**config.mk**
```make
export PLATFORM = asap7
export DESIGN_NAME = seg_scan_flat
export DESIGN_NICKNAME = d
export VERILOG_FILES = /design/src/rtl/seg_scan_if.sv /design/src/rtl/seg_scan.sv /design/src/flat_wrapper.sv
export SDC_FILE = /design/constraint.sdc
export NUM_CORES = 1
export LEC_CHECK = 0
export ABC_AREA = 0
export BUFFER_PORTS_ARGS = -buffer_cell BUFx4_ASAP7_75t_R
export CORE_UTILIZATION = 30
export CORNER = BC
export CTS_CLUSTER_DIAMETER = 8
export DETAILED_ROUTE_END_ITERATION = 8
export GPL_ROUTABILITY_DRIVEN = 0
export HOLD_SLACK_MARGIN = 8.0
export PLACE_DENSITY_LB_ADDON = 0.25
export SYNTH_ARGS = -nofsm -noshare
export SYNTH_HDL_FRONTEND = slang
export SYNTH_SLANG_ARGS = --single-unit
```
**constraint.sdc**
```tcl
# times in ps, capacitances in fF
create_clock -name clk -period 770 [get_ports clk]
set_clock_uncertainty 20 [all_clocks]
set_input_delay 154 -clock clk [delete_from_list [all_inputs] [get_ports clk]]
set_output_delay 154 -clock clk [all_outputs]
set_load 2 [all_outputs]
```
**src/rtl/seg_scan_if.sv**
```systemverilog
// rtl/seg_scan_if.sv - BCD capture and multiplexed display signals of the segment scanner
// master drives the value to show; slave is the scanner itself.
interface seg_scan_if;
   logic        bcd_valid;
   logic [35:0] bcd;
   logic        blank_en;
   logic [7:0]  an;
   logic [6:0]  seg;
   logic        dp;
   logic        ovf;

   modport master (output bcd_valid, bcd, blank_en, input an, seg, dp, ovf);
   modport slave  (input bcd_valid, bcd, blank_en, output an, seg, dp, ovf);
endinterface

```
**src/rtl/seg_scan.sv**
```systemverilog
// rtl/seg_scan.sv - eight-digit multiplexed seven-segment scanner for a nine-digit BCD value
// Each digit is lit for CLK_DIV cycles; outputs are registered one cycle behind idx/val.
module seg_scan #(
   parameter int CLK_DIV = 100000
) (
   input  logic     clk,
   input  logic     rst,
   seg_scan_if.slave bus
);

   localparam int DW = (CLK_DIV > 2) ? $clog2(CLK_DIV) : 1;
   localparam logic [DW-1:0] DIV_LAST = DW'(CLK_DIV - 1);

   logic [DW-1:0] div;
   logic [2:0]    idx;
   logic [31:0]   val;
   logic          ovf_q;
   logic [31:0]   upper;
   logic [3:0]    digit;
   logic [6:0]    seg_d;
   logic [7:0]    an_q;
   logic [6:0]    seg_q;
   logic          dp_q;

   always_ff @(posedge clk) begin
      if (rst) begin
         div   <= '0;
         idx   <= 3'd0;
         val   <= 32'd0;
         ovf_q <= 1'b0;
      end else begin
         if (div == DIV_LAST) begin
            div <= '0;
            idx <= idx + 3'd1;
         end else begin
            div <= div + 1'b1;
         end
         if (bus.bcd_valid) begin
            val   <= bus.bcd[31:0];
            ovf_q <= (bus.bcd[35:32] != 4'd0);
         end
      end
   end

   // upper holds the current digit and everything more significant, so it doubles as the blanking test
   always_comb begin
      upper = val >> {idx, 2'b00};
      digit = upper[3:0];
      case (digit)
         4'd0:    seg_d = 7'h40;
         4'd1:    seg_d = 7'h79;
         4'd2:    seg_d = 7'h24;
         4'd3:    seg_d = 7'h30;
         4'd4:    seg_d = 7'h19;
         4'd5:    seg_d = 7'h12;
         4'd6:    seg_d = 7'h02;
         4'd7:    seg_d = 7'h78;
         4'd8:    seg_d = 7'h00;
         4'd9:    seg_d = 7'h10;
         default: seg_d = 7'h06;
      endcase
      if (ovf_q)
         seg_d = 7'h3F;
      else if (bus.blank_en && (idx != 3'd0) && (upper == 32'd0))
         seg_d = 7'h7F;
   end

   always_ff @(posedge clk) begin
      if (rst) begin
         an_q  <= 8'hFF;
         seg_q <= 7'h7F;
         dp_q  <= 1'b1;
      end else begin
         an_q  <= ~(8'b1 << idx);
         seg_q <= seg_d;
         dp_q  <= 1'b1;
      end
   end

   assign bus.an  = an_q;
   assign bus.seg = seg_q;
   assign bus.dp  = dp_q;
   assign bus.ovf = ovf_q;

endmodule

```
**src/flat_wrapper.sv**
```systemverilog
// flat-port wrapper written by rule: the top's interface ports become plain ports
module seg_scan_flat 
#(
   parameter int CLK_DIV = 100000
)
  (clk, rst, bus_bcd_valid, bus_bcd, bus_blank_en, bus_an, bus_seg, bus_dp, bus_ovf);
  seg_scan_if bus_i ();
  input  logic clk;
  input  logic rst;
  input wire logic [$bits(bus_i.bcd_valid)-1:0] bus_bcd_valid;
  input wire logic [$bits(bus_i.bcd)-1:0] bus_bcd;
  input wire logic [$bits(bus_i.blank_en)-1:0] bus_blank_en;
  output wire logic [$bits(bus_i.an)-1:0] bus_an;
  output wire logic [$bits(bus_i.seg)-1:0] bus_seg;
  output wire logic [$bits(bus_i.dp)-1:0] bus_dp;
  output wire logic [$bits(bus_i.ovf)-1:0] bus_ovf;
  assign bus_i.bcd_valid = bus_bcd_valid;
  assign bus_i.bcd = bus_bcd;
  assign bus_i.blank_en = bus_blank_en;
  assign bus_an = bus_i.an;
  assign bus_seg = bus_i.seg;
  assign bus_dp = bus_i.dp;
  assign bus_ovf = bus_i.ovf;
  seg_scan #(.CLK_DIV(CLK_DIV)) u_core (.clk(clk), .rst(rst), .bus(bus_i));
endmodule
```
==> flow_summary.yaml, run 1 <==
timing:
  min_period_ps: 366
  fmax_mhz: 2730
  finalSetupTns_ps: 0
  period_share: 0.475
  rsz0062_at_grt: "false"
  final_hold_viol_count: 0
  finalMaxSlewViolations: 0
  setup_violations: 0
  maxSlewHeadroom: 0.368
  hold_slack_ps: 26.1
  tightestPinTransition_ps: 202
floorplan:
  io_pins: 57
  core_um2: 151
  initial_core_util: 0.310
  rows: 45
  fp.dieH_um: 14.5
  dieWidth_um: 14.5
  die-area_um2: 210
route:
  wl_per_cell_um: 1.75
  drc: 0
  finalWirelength_um: 866
  dr_total_vias: 3194
  antenna_left: 0
  drt-vias-per-instance: 6.47
  drtIter0Drc: 91
  dr.pass1.iters: 4
power:
  powerDensity_nw_per_um2: 5840
  leakagePower_nw: 35.5
  ir_drop_v: 0.00125
global_route:
  grt_max_degree: 66
  grt_pass1_vias: 2924
  grt_pass1_wl_um: 1410
  overflow: 0
  track_usage: 0.0528
logic_synthesis:
  synth_nets: 397
  synth-seq-cells: 68
  synthXorXnorAreaFrac: 0.0343
  synth_compound_area_frac: 0.208
  syn_inst: 357
  ys.flop_type: "DFFHQNx1"
  seq_area_frac_synth: 0.424
  synthArstFlopShare: 0
  ys_warn_count: 1
  netlist-cell-type-count: 28
  synth_comb_area_leader: "simple AND/OR/NAND/NOR gates"
  synth_adder_area_share: 0.00281
  syn_area_um2: 46.7
  syn_avg_cell_area_um2: 0.131
  synthSimpleGateAreaFrac: 0.264
final_layout:
  drive_gt1_frac: 0.396
  diodes: 0
  utilization: 0.369
  layout.nets: 439
  syn2layout_area_growth_pct: 19.2
  fin_area_um2: 55.7
critical_path:
  crit_path_start: "u_core.idx[0]"
  required_ps: 789
  worstPathArrival_ps: 385
  cp_max_fo: 25
  worstSetupPathType: "flip-flop to flip-flop"
  rr_startpoint: "u_core.idx[0]"
  worstSetupStartpointType: "flip-flop"
  endpoint_kind: "flip-flop"
clock_network:
  post-cts-setup-buffers: 0
  clk_latency_ps: 48
  cts_buffers: 9
  clk_pin_slew_ps: 18
  htree_levels: 3
  cts.sinks: 68
  hold_buffers: 0
  cts_resized: 0
  tritoncts: "done"
  cts_root_buf: "BUFx4"
  cts.path.max_buffers: 2
place:
  io_buffers: 55
  dpl_cell_area_um2: 53.2
  dpl.hpwl_um: 640
worst_hold_path:
  holdCritPathClass: "flip-flop to flip-flop"
  hp-start: "u_core.div[4]"
run:
  cap_viol_max_count: 0
status:
  outcome: "finished, final reports clean"
final cells by class:
type	instances	area, µm²
clock buffer	14	2.29
inverter	31	1.37
multi-input combinational	233	23.8
tie	1	0.0437
fill	744	95.2
sequential	68	19.8
tap	90	2.62
clock inverter	2	0.190
timing repair buffer	55	5.61
cells in the final DEF (no fill, tap or decap), drive strengths merged:
| cell | synthesis | final |
|---|---|---|
| INV | 31 | 33 |
| OA21 | 2 | 2 |
| AO222 | 2 | 2 |
| NOR2 | 5 | 5 |
| XOR2 | 5 | 5 |
| AO221 | 3 | 3 |
| OR3 | 8 | 8 |
| AND5 | 3 | 3 |
| NAND2 | 48 | 48 |
| BUF | 24 | 69 |
| AO21 | 29 | 29 |
| OA22 | 1 | 1 |
| OA211 | 40 | 40 |
| OAI21 | 5 | 5 |
| AOI221 | 2 | 2 |
| DFFHQN | 68 | 68 |
| AND3 | 18 | 18 |
| AO22 | 2 | 2 |
| AND2 | 28 | 28 |
| OR5 | 4 | 4 |
| AND4 | 10 | 10 |
| OR4 | 7 | 7 |
| OR2 | 4 | 4 |
| TIEHI | 1 | 1 |
| MAJ | 1 | 1 |
| XNOR2 | 5 | 5 |
| AO32 | 1 | 1 |
worst max-delay path, cell delays in order (launching register included):
cell and delay [ps]:
DFFHQNx1 88, INVx1 74, OA211x2 57, NOR2x1 11, AO222x2 30, AND5x1 32, OA22x2 23, AO221x1 17
metrics by stage:
| step | worst slack (ps) | cells | total power [mW] |
|---|---|---|---|
| 4_1_cts | 405 | 494 | 0.328 |
| 5_1_grt | 389 | 494 | 0.334 |
| 3_5_place_dp | 401 | 478 | 0.198 |
| 2_1_floorplan | 475 | 357 | 0.184 |
| 3_3_place_gp | 404 | 478 | 0.197 |
| 6_report | 404 | 494 | 0.326 |
logic make-up (layout without fill, tap and decap cells):
family / count (synthesis) / after routing
other cells: 1 / 1
simple gates: 135 / 135
fa+ha+maj: 1 / 1
flops: 68 / 68
buf+inv: 55 / 102
xor+xnor: 10 / 10
compound gates: 87 / 87
state kept, by name, indices dropped and copies added (netlist names):
register	flops
u_core.val	32
u_core.div	17
u_core.bus.an	8
u_core.bus.seg	7
u_core.idx	3
u_core.bus.ovf	1
synthesized netlist by cell type (all sizes together) (7+ instances only):
cell,count,share of area
INV,31,0.029
NAND2,48,0.090
DFFHQN,68,0.42
AND3,18,0.034
AND4,10,0.022
OR4,7,0.015
AND2,28,0.054
OA211,40,0.10
BUF,24,0.037
AO21,29,0.054
OR3,8,0.015
worst paths after layout:
check	end	slack, ps	depth (start not counted)
max reg2reg	u_core.bus.seg[4]	404	7
min	u_core.div[4]	26	2
min reg2reg	u_core.div[4]	26	2
max	u_core.bus.seg[4]	404	7
per-layer routing:
metal	wire [µm]	vias to the layer above	share of wire	track usage
M1	-	1331	-	-
M2	404	1686	0.47	0.130
M3	350	146	0.40	0.0816
M4	80	31	0.092	0.0285
M5	31	0	0.036	0.0232
M6	0	0	0	0
M7	0	-	0	0
power by group:
part / switching, mW / total (mW) / internal [mW]
Clock: 0.0511 / 0.133 / 0.0817
Combinational: 0.0175 / 0.0462 / 0.0287
Sequential: 0.00636 / 0.147 / 0.140
Note: power is estimated with default switching activity, not from simulation.
==> inputs of run 2 (changes only) <==
clock period = 310 ps   (was 770 ps; I/O delays follow)
==> run 2 against run 1 <==
  * Critical endpoint is now u_core.div[16]
  * Combinational power is 150% higher
  * Die area unchanged
  * Clock power is 96% higher
  * Register-to-register slack worse by 370 ps
==> flow_summary.yaml, run 2 (synthesis results as in run 1) <==
status:
  outcome: "finished, final reports clean"
final_layout:
  top_register: "u_core.val"
  final_common_cell: "DFFHQNx1"
  drive_gt1_frac: 0.408
  syn2layout_area_growth_pct: 19.9
  diodes: 0
  largest_reg_flops: 32
  final_cell_mix: "68 x DFFHQNx1, 64 x BUFx4, 48 x NAND2x1"
  layout.nets: 449
  fillers: 745
route:
  drtIter0Drc: 79
  drc: 0
  route.m4.wl_um: 83
  dr_total_vias: 3168
  dr.pass1.iters: 4
  drt-vias-per-instance: 6.31
  wl_m2_um: 397
  finalWirelength_um: 860
  antenna_left: 0
  top_layer: "M5"
  wl_m3_um: 352
  wl_per_cell_um: 1.71
critical_path:
  worst-path-buf-inv: 0
  cp_max_fo: 5
  endpoint_kind: "flip-flop"
  worstSetupStartpointType: "flip-flop"
  worstPathArrival_ps: 297
  cpMaxStageDelayCell: "DFFHQNx1"
  r2r_slack_ps: 33
  crit_path_frequent_cell: "OR5x1"
  path_cells: "OR5x1, OR5x1, OR5x1, OR2x2, OR3x1, XOR2x2, AND2x4"
  r2r_end: "u_core.div[16]"
  r2r_cells: 7
  crit_family: "simple AND/OR/NAND/NOR gates"
  rr_startpoint: "u_core.div[0]"
  worstSetupPathType: "flip-flop to flip-flop"
  required_ps: 330
  cpPeakStageDelay_ps: 49
worst_hold_path:
  holdCritPathClass: "input port to flip-flop"
  hp-start: "rst"
  hold_depth: 2
  min_to: "u_core.idx[1]"
clock_network:
  tritoncts: "done"
  hold_buffers: 0
  cts.path.max_buffers: 2
  htree_levels: 3
  cts.sinks: 68
  cts_buffers: 9
  clk_latency_ps: 47
  cts_root_buf: "BUFx4"
  clk_pin_slew_ps: 15
  post-cts-setup-buffers: 0
  cts_resized: 0
timing:
  finalMaxSlewViolations: 0
  rsz0062_at_grt: "false"
  maxSlewHeadroom: 0.775
  setup_violations: 0
  final_hold_viol_count: 0
  min_period_ps: 277
  finalSetupTns_ps: 0
  fmax_mhz: 3610
  tightestPinTransition_ps: 72.0
  period_share: 0.892
  worst_slack_ps: 33.3
global_route:
  overflow: 0
  track_usage: 0.0528
  grt_max_degree: 37
  grt_pass1_vias: 3012
  grt_pass1_wl_um: 1400
floorplan:
  io_pins: 57
  initial_core_util: 0.310
  die-area_um2: 210
  dieWidth_um: 14.5
  rows: 45
  core_um2: 151
  fp.dieH_um: 14.5
power:
  power_mw: 0.739
  ir_drop_v: 0.00374
  powerDensity_nw_per_um2: 13200
  leakagePower_nw: 36.0
place:
  pre_cts_slack_ps: 30.0
  dpl.hpwl_um: 653
  io_buffers: 55
run:
  cap_viol_max_count: 0
-- run 2: cell count changes in the layout (fill, tap and decap cells not counted) --
cell / change
INVx3: -1
BUFx12: -3
BUFx6f: +1
BUFx2: +2
INVx6: -1
BUFx3: +9
BUFx4f: +1
-- run 2: how the worst max path moves through the flow --
stage | slack (ps) | endpoint | depth (start not counted) | from
global route | 28 | u_core.div[16] | 7 | u_core.div[0]
CTS | 34 | u_core.div[16] | 7 | u_core.div[0]
finish | 33 | u_core.div[16] | 7 | u_core.div[0]
detailed placement | 30 | u_core.div[16] | 7 | u_core.div[0]
floorplan | 15 | u_core.div[16] | 7 | u_core.div[0]
global placement | 32 | u_core.div[16] | 7 | u_core.div[0]
-- run 2: stage by stage --
stage | cells | area (µm²) | hold slack, ps | utilization
final | 502 | 56.0 | 14.5 | 0.371
after global routing | 502 | 56.0 | 12.2 | 0.371
after CTS | 502 | 56.0 | 12.5 | 0.371
after detailed placement | 488 | 54.2 | 25.4 | 0.359
after global placement | 488 | 54.2 | 25.1 | 0.359
after floorplan | 357 | 46.7 | 24.0 | -
-- run 2: worst register-to-register path: stages (launching register included) --
cell and delay (ps):
DFFHQNx1 49, OR5x1 36, OR5x1 37, OR5x1 40
OR2x2 25, OR3x1 25, XOR2x2 26, AND2x4 13
-- run 2: report_power, final --
| group | total (mW) | internal (mW) | switching, mW |
|---|---|---|---|
| combinational | 0.114 | 0.0701 | 0.0435 |
| sequential | 0.365 | 0.349 | 0.0156 |
| clock | 0.261 | 0.149 | 0.112 |
| total | 0.739 | 0.568 | 0.171 |
-- run 2: layer usage --
metal | vias to the layer above | global-route usage
M2 | 1664 | 0.126
M7 | - | 0
M4 | 31 | 0.0323
M1 | 1349 | -
M6 | 0 | 0
M3 | 124 | 0.0838
M5 | 0 | 0.0208
-- run 2: layout make-up --
cell class | count | area, µm² | area share
clock buffer | 14 | 1.85 | 0.0330
multi-input combinational | 233 | 23.8 | 0.424
inverter | 31 | 1.37 | 0.0245
sequential | 68 | 19.8 | 0.354
tie | 1 | 0.0437 | 0.000781
tap | 90 | 2.62 | 0.0468
timing repair buffer | 65 | 6.55 | 0.117
==> inputs of run 3 (changes only) <==
ABC_AREA = 1   (was 0)
==> run 3 against run 2 <==
  * Die area grew 16%
  * Sequential share of layout area shrank 4.9 points
  * Critical path depth rose by 3
  * Worst setup slack improved by 11 ps
  * Critical path type unchanged
  * Worst hold slack lost 2.2 ps
  * Non-clock buffer count decreased by 2
  * Cell area rose by 16%
  * First-iteration DRC count fell by 8.9%
  * Maximum frequency grew 4.3%
  * Synthesized area rose by 19%
  * Synthesized cell count grew 26%
  * Largest power group unchanged
==> flow_summary.yaml, run 3 <==
timing:
  fmax_mhz: 3770
  finalSetupTns_ps: 0
  worst_slack_ps: 44.7
  tightestPinTransition_ps: 90.5
  rsz0062_at_grt: "false"
  final_hold_viol_count: 0
  finalMaxSlewViolations: 0
  period_share: 0.856
  hold_slack_ps: 12.3
  min_period_ps: 265
  setup_violations: 0
  maxSlewHeadroom: 0.717
logic_synthesis:
  yosys.area.top_type: "DFFHQNx1"
  synth.top_cells.by_count: "92 x NAND2x1, 68 x DFFHQNx1, 56 x INVx1"
  yosys.cell_count.top_type: "NAND2x1"
  synth_top_area_share: 0.356
  ys_warn_count: 1
  synth-seq-cells: 68
  syn_avg_cell_area_um2: 0.123
  syn_inst: 451
  netlist-cell-type-count: 32
  synthArstFlopShare: 0
  synth_area_leaders: "DFFHQNx1 36%, NAND2x1 14%, NOR2x1 7.2%"
  seq_area_frac_synth: 0.356
  synth_nets: 491
  syn_area_um2: 55.7
  ys.flop_type: "DFFHQNx1"
final_layout:
  fin_area_um2: 65.0
  fillers: 861
  top_register: "u_core.val"
  final_cell_mix: "92 x NAND2x1, 68 x DFFHQNx1, 64 x BUFx4"
  utilization: 0.355
  syn2layout_area_growth_pct: 16.6
  layout.nets: 545
  drive_gt1_frac: 0.282
  final_common_cell: "NAND2x1"
  diodes: 0
  largest_reg_flops: 32
  layoutNonFillerInstCount: 610
clock_network:
  cts.path.max_buffers: 2
  htree_levels: 3
  cts_resized: 0
  hold_buffers: 1
  tritoncts: "done"
  clk_pin_slew_ps: 18
  clk_latency_ps: 48
  post-cts-setup-buffers: 0
  cts.sinks: 68
  cts_root_buf: "BUFx4"
  cts_buffers: 9
place:
  dpl.hpwl_um: 794
  pre_cts_slack_ps: 47.6
  dpl_cell_area_um2: 62.9
  place_inst: 593
  io_buffers: 55
global_route:
  grt_pass1_vias: 3505
  grt_max_degree: 43
  overflow: 0
  track_usage: 0.0542
  grt_pass1_wl_um: 1690
route:
  finalWirelength_um: 1020
  antenna_left: 0
  dr.pass1.iters: 4
  drtIter0Drc: 72
  drc: 0
  wl_m3_um: 433
  wl_per_cell_um: 1.68
  route.m4.wl_um: 61
  dr_total_vias: 3669
  drt-vias-per-instance: 6.01
  wl_m2_um: 483
critical_path:
  worstPathArrival_ps: 283
  cp_max_fo: 22
  worstSetupStartpointType: "flip-flop"
  rr_startpoint: "u_core.idx[0]"
  worstSetupPathType: "flip-flop to flip-flop"
  endpoint_kind: "flip-flop"
  crit_path_start: "u_core.idx[0]"
  required_ps: 328
power:
  leakagePower_nw: 40.7
  power_mw: 0.764
  power_frac_comb: 0.162
  intPower_mw: 0.559
  ir_drop_v: 0.00246
  seqPwrFrac: 0.474
  powerDensity_nw_per_um2: 11800
  pwr-share-clk: 0.365
  sw_frac_of_total: 0.268
  switching_power_mw: 0.205
floorplan:
  die-area_um2: 244
  initial_core_util: 0.304
  core_um2: 183
  dieWidth_um: 15.6
  fp.dieH_um: 15.6
  io_pins: 57
  rows: 50
worst_hold_path:
  holdCritPathClass: "input port to flip-flop"
  hp-start: "bus_bcd[11]"
run:
  cap_viol_max_count: 0
status:
  outcome: "finished, final reports clean"
## run 3: cell families after synthesis
group	count (synthesis)	synth area share
other cells	1	0.000785
simple gates	201	0.349
compound gates	100	0.203
xor+xnor	2	0.00576
flops	68	0.356
buf+inv	79	0.0853
## run 3: final timing paths
| path | endpoint | slack, ps | cells past startpoint |
|---|---|---|---|
| worst max-delay path | u_core.bus.seg[3] | 45 | 10 |
| worst min-delay path | u_core.val[11] | 12 | 2 |
| worst max register to register | u_core.bus.seg[3] | 45 | 10 |
| worst min register to register | u_core.div[10] | 25 | 2 |
## run 3: layout make-up
| class | instances | area [µm²] | area share |
|---|---|---|---|
| inverter | 59 | 2.67 | 0.0411 |
| sequential | 68 | 19.8 | 0.305 |
| multi-input combinational | 303 | 31.1 | 0.478 |
| tie | 1 | 0.0437 | 0.000673 |
| timing repair buffer | 63 | 6.42 | 0.0987 |
| clock inverter | 4 | 0.321 | 0.00494 |
| clock buffer | 12 | 1.71 | 0.0263 |
| tap | 100 | 2.92 | 0.0449 |
## run 3: layer usage
metal | global-route usage | vias to the layer above | share of wire
M6 | 0 | 0 | 0
M1 | - | 1569 | -
M3 | 0.0880 | 107 | 0.42
M5 | 0.0261 | 0 | 0.043
M4 | 0.0195 | 37 | 0.060
M7 | 0 | - | 0
M2 | 0.135 | 1956 | 0.47
## run 3: power groups by stage
stage	sequential, mW	clock (mW)	combinational (mW)
3_5_place_dp	0.374	0	0.124
3_3_place_gp	0.374	0	0.123
4_1_cts	0.362	0.283	0.125
6_report	0.362	0.278	0.124
5_1_grt	0.363	0.294	0.130
2_1_floorplan	0.372	0	0.0929
## run 3: worst max-delay path, stage by stage (launching register included)
cell      delay (ps)
DFFHQNx1          52
BUFx3             42
NOR2x1            26
OAI21x1           19
AOI21x1           14
NOR2x2            14
AND2x2            18
INVx1             12
NAND2x1           13
NAND2x1            8
NAND2x1            9
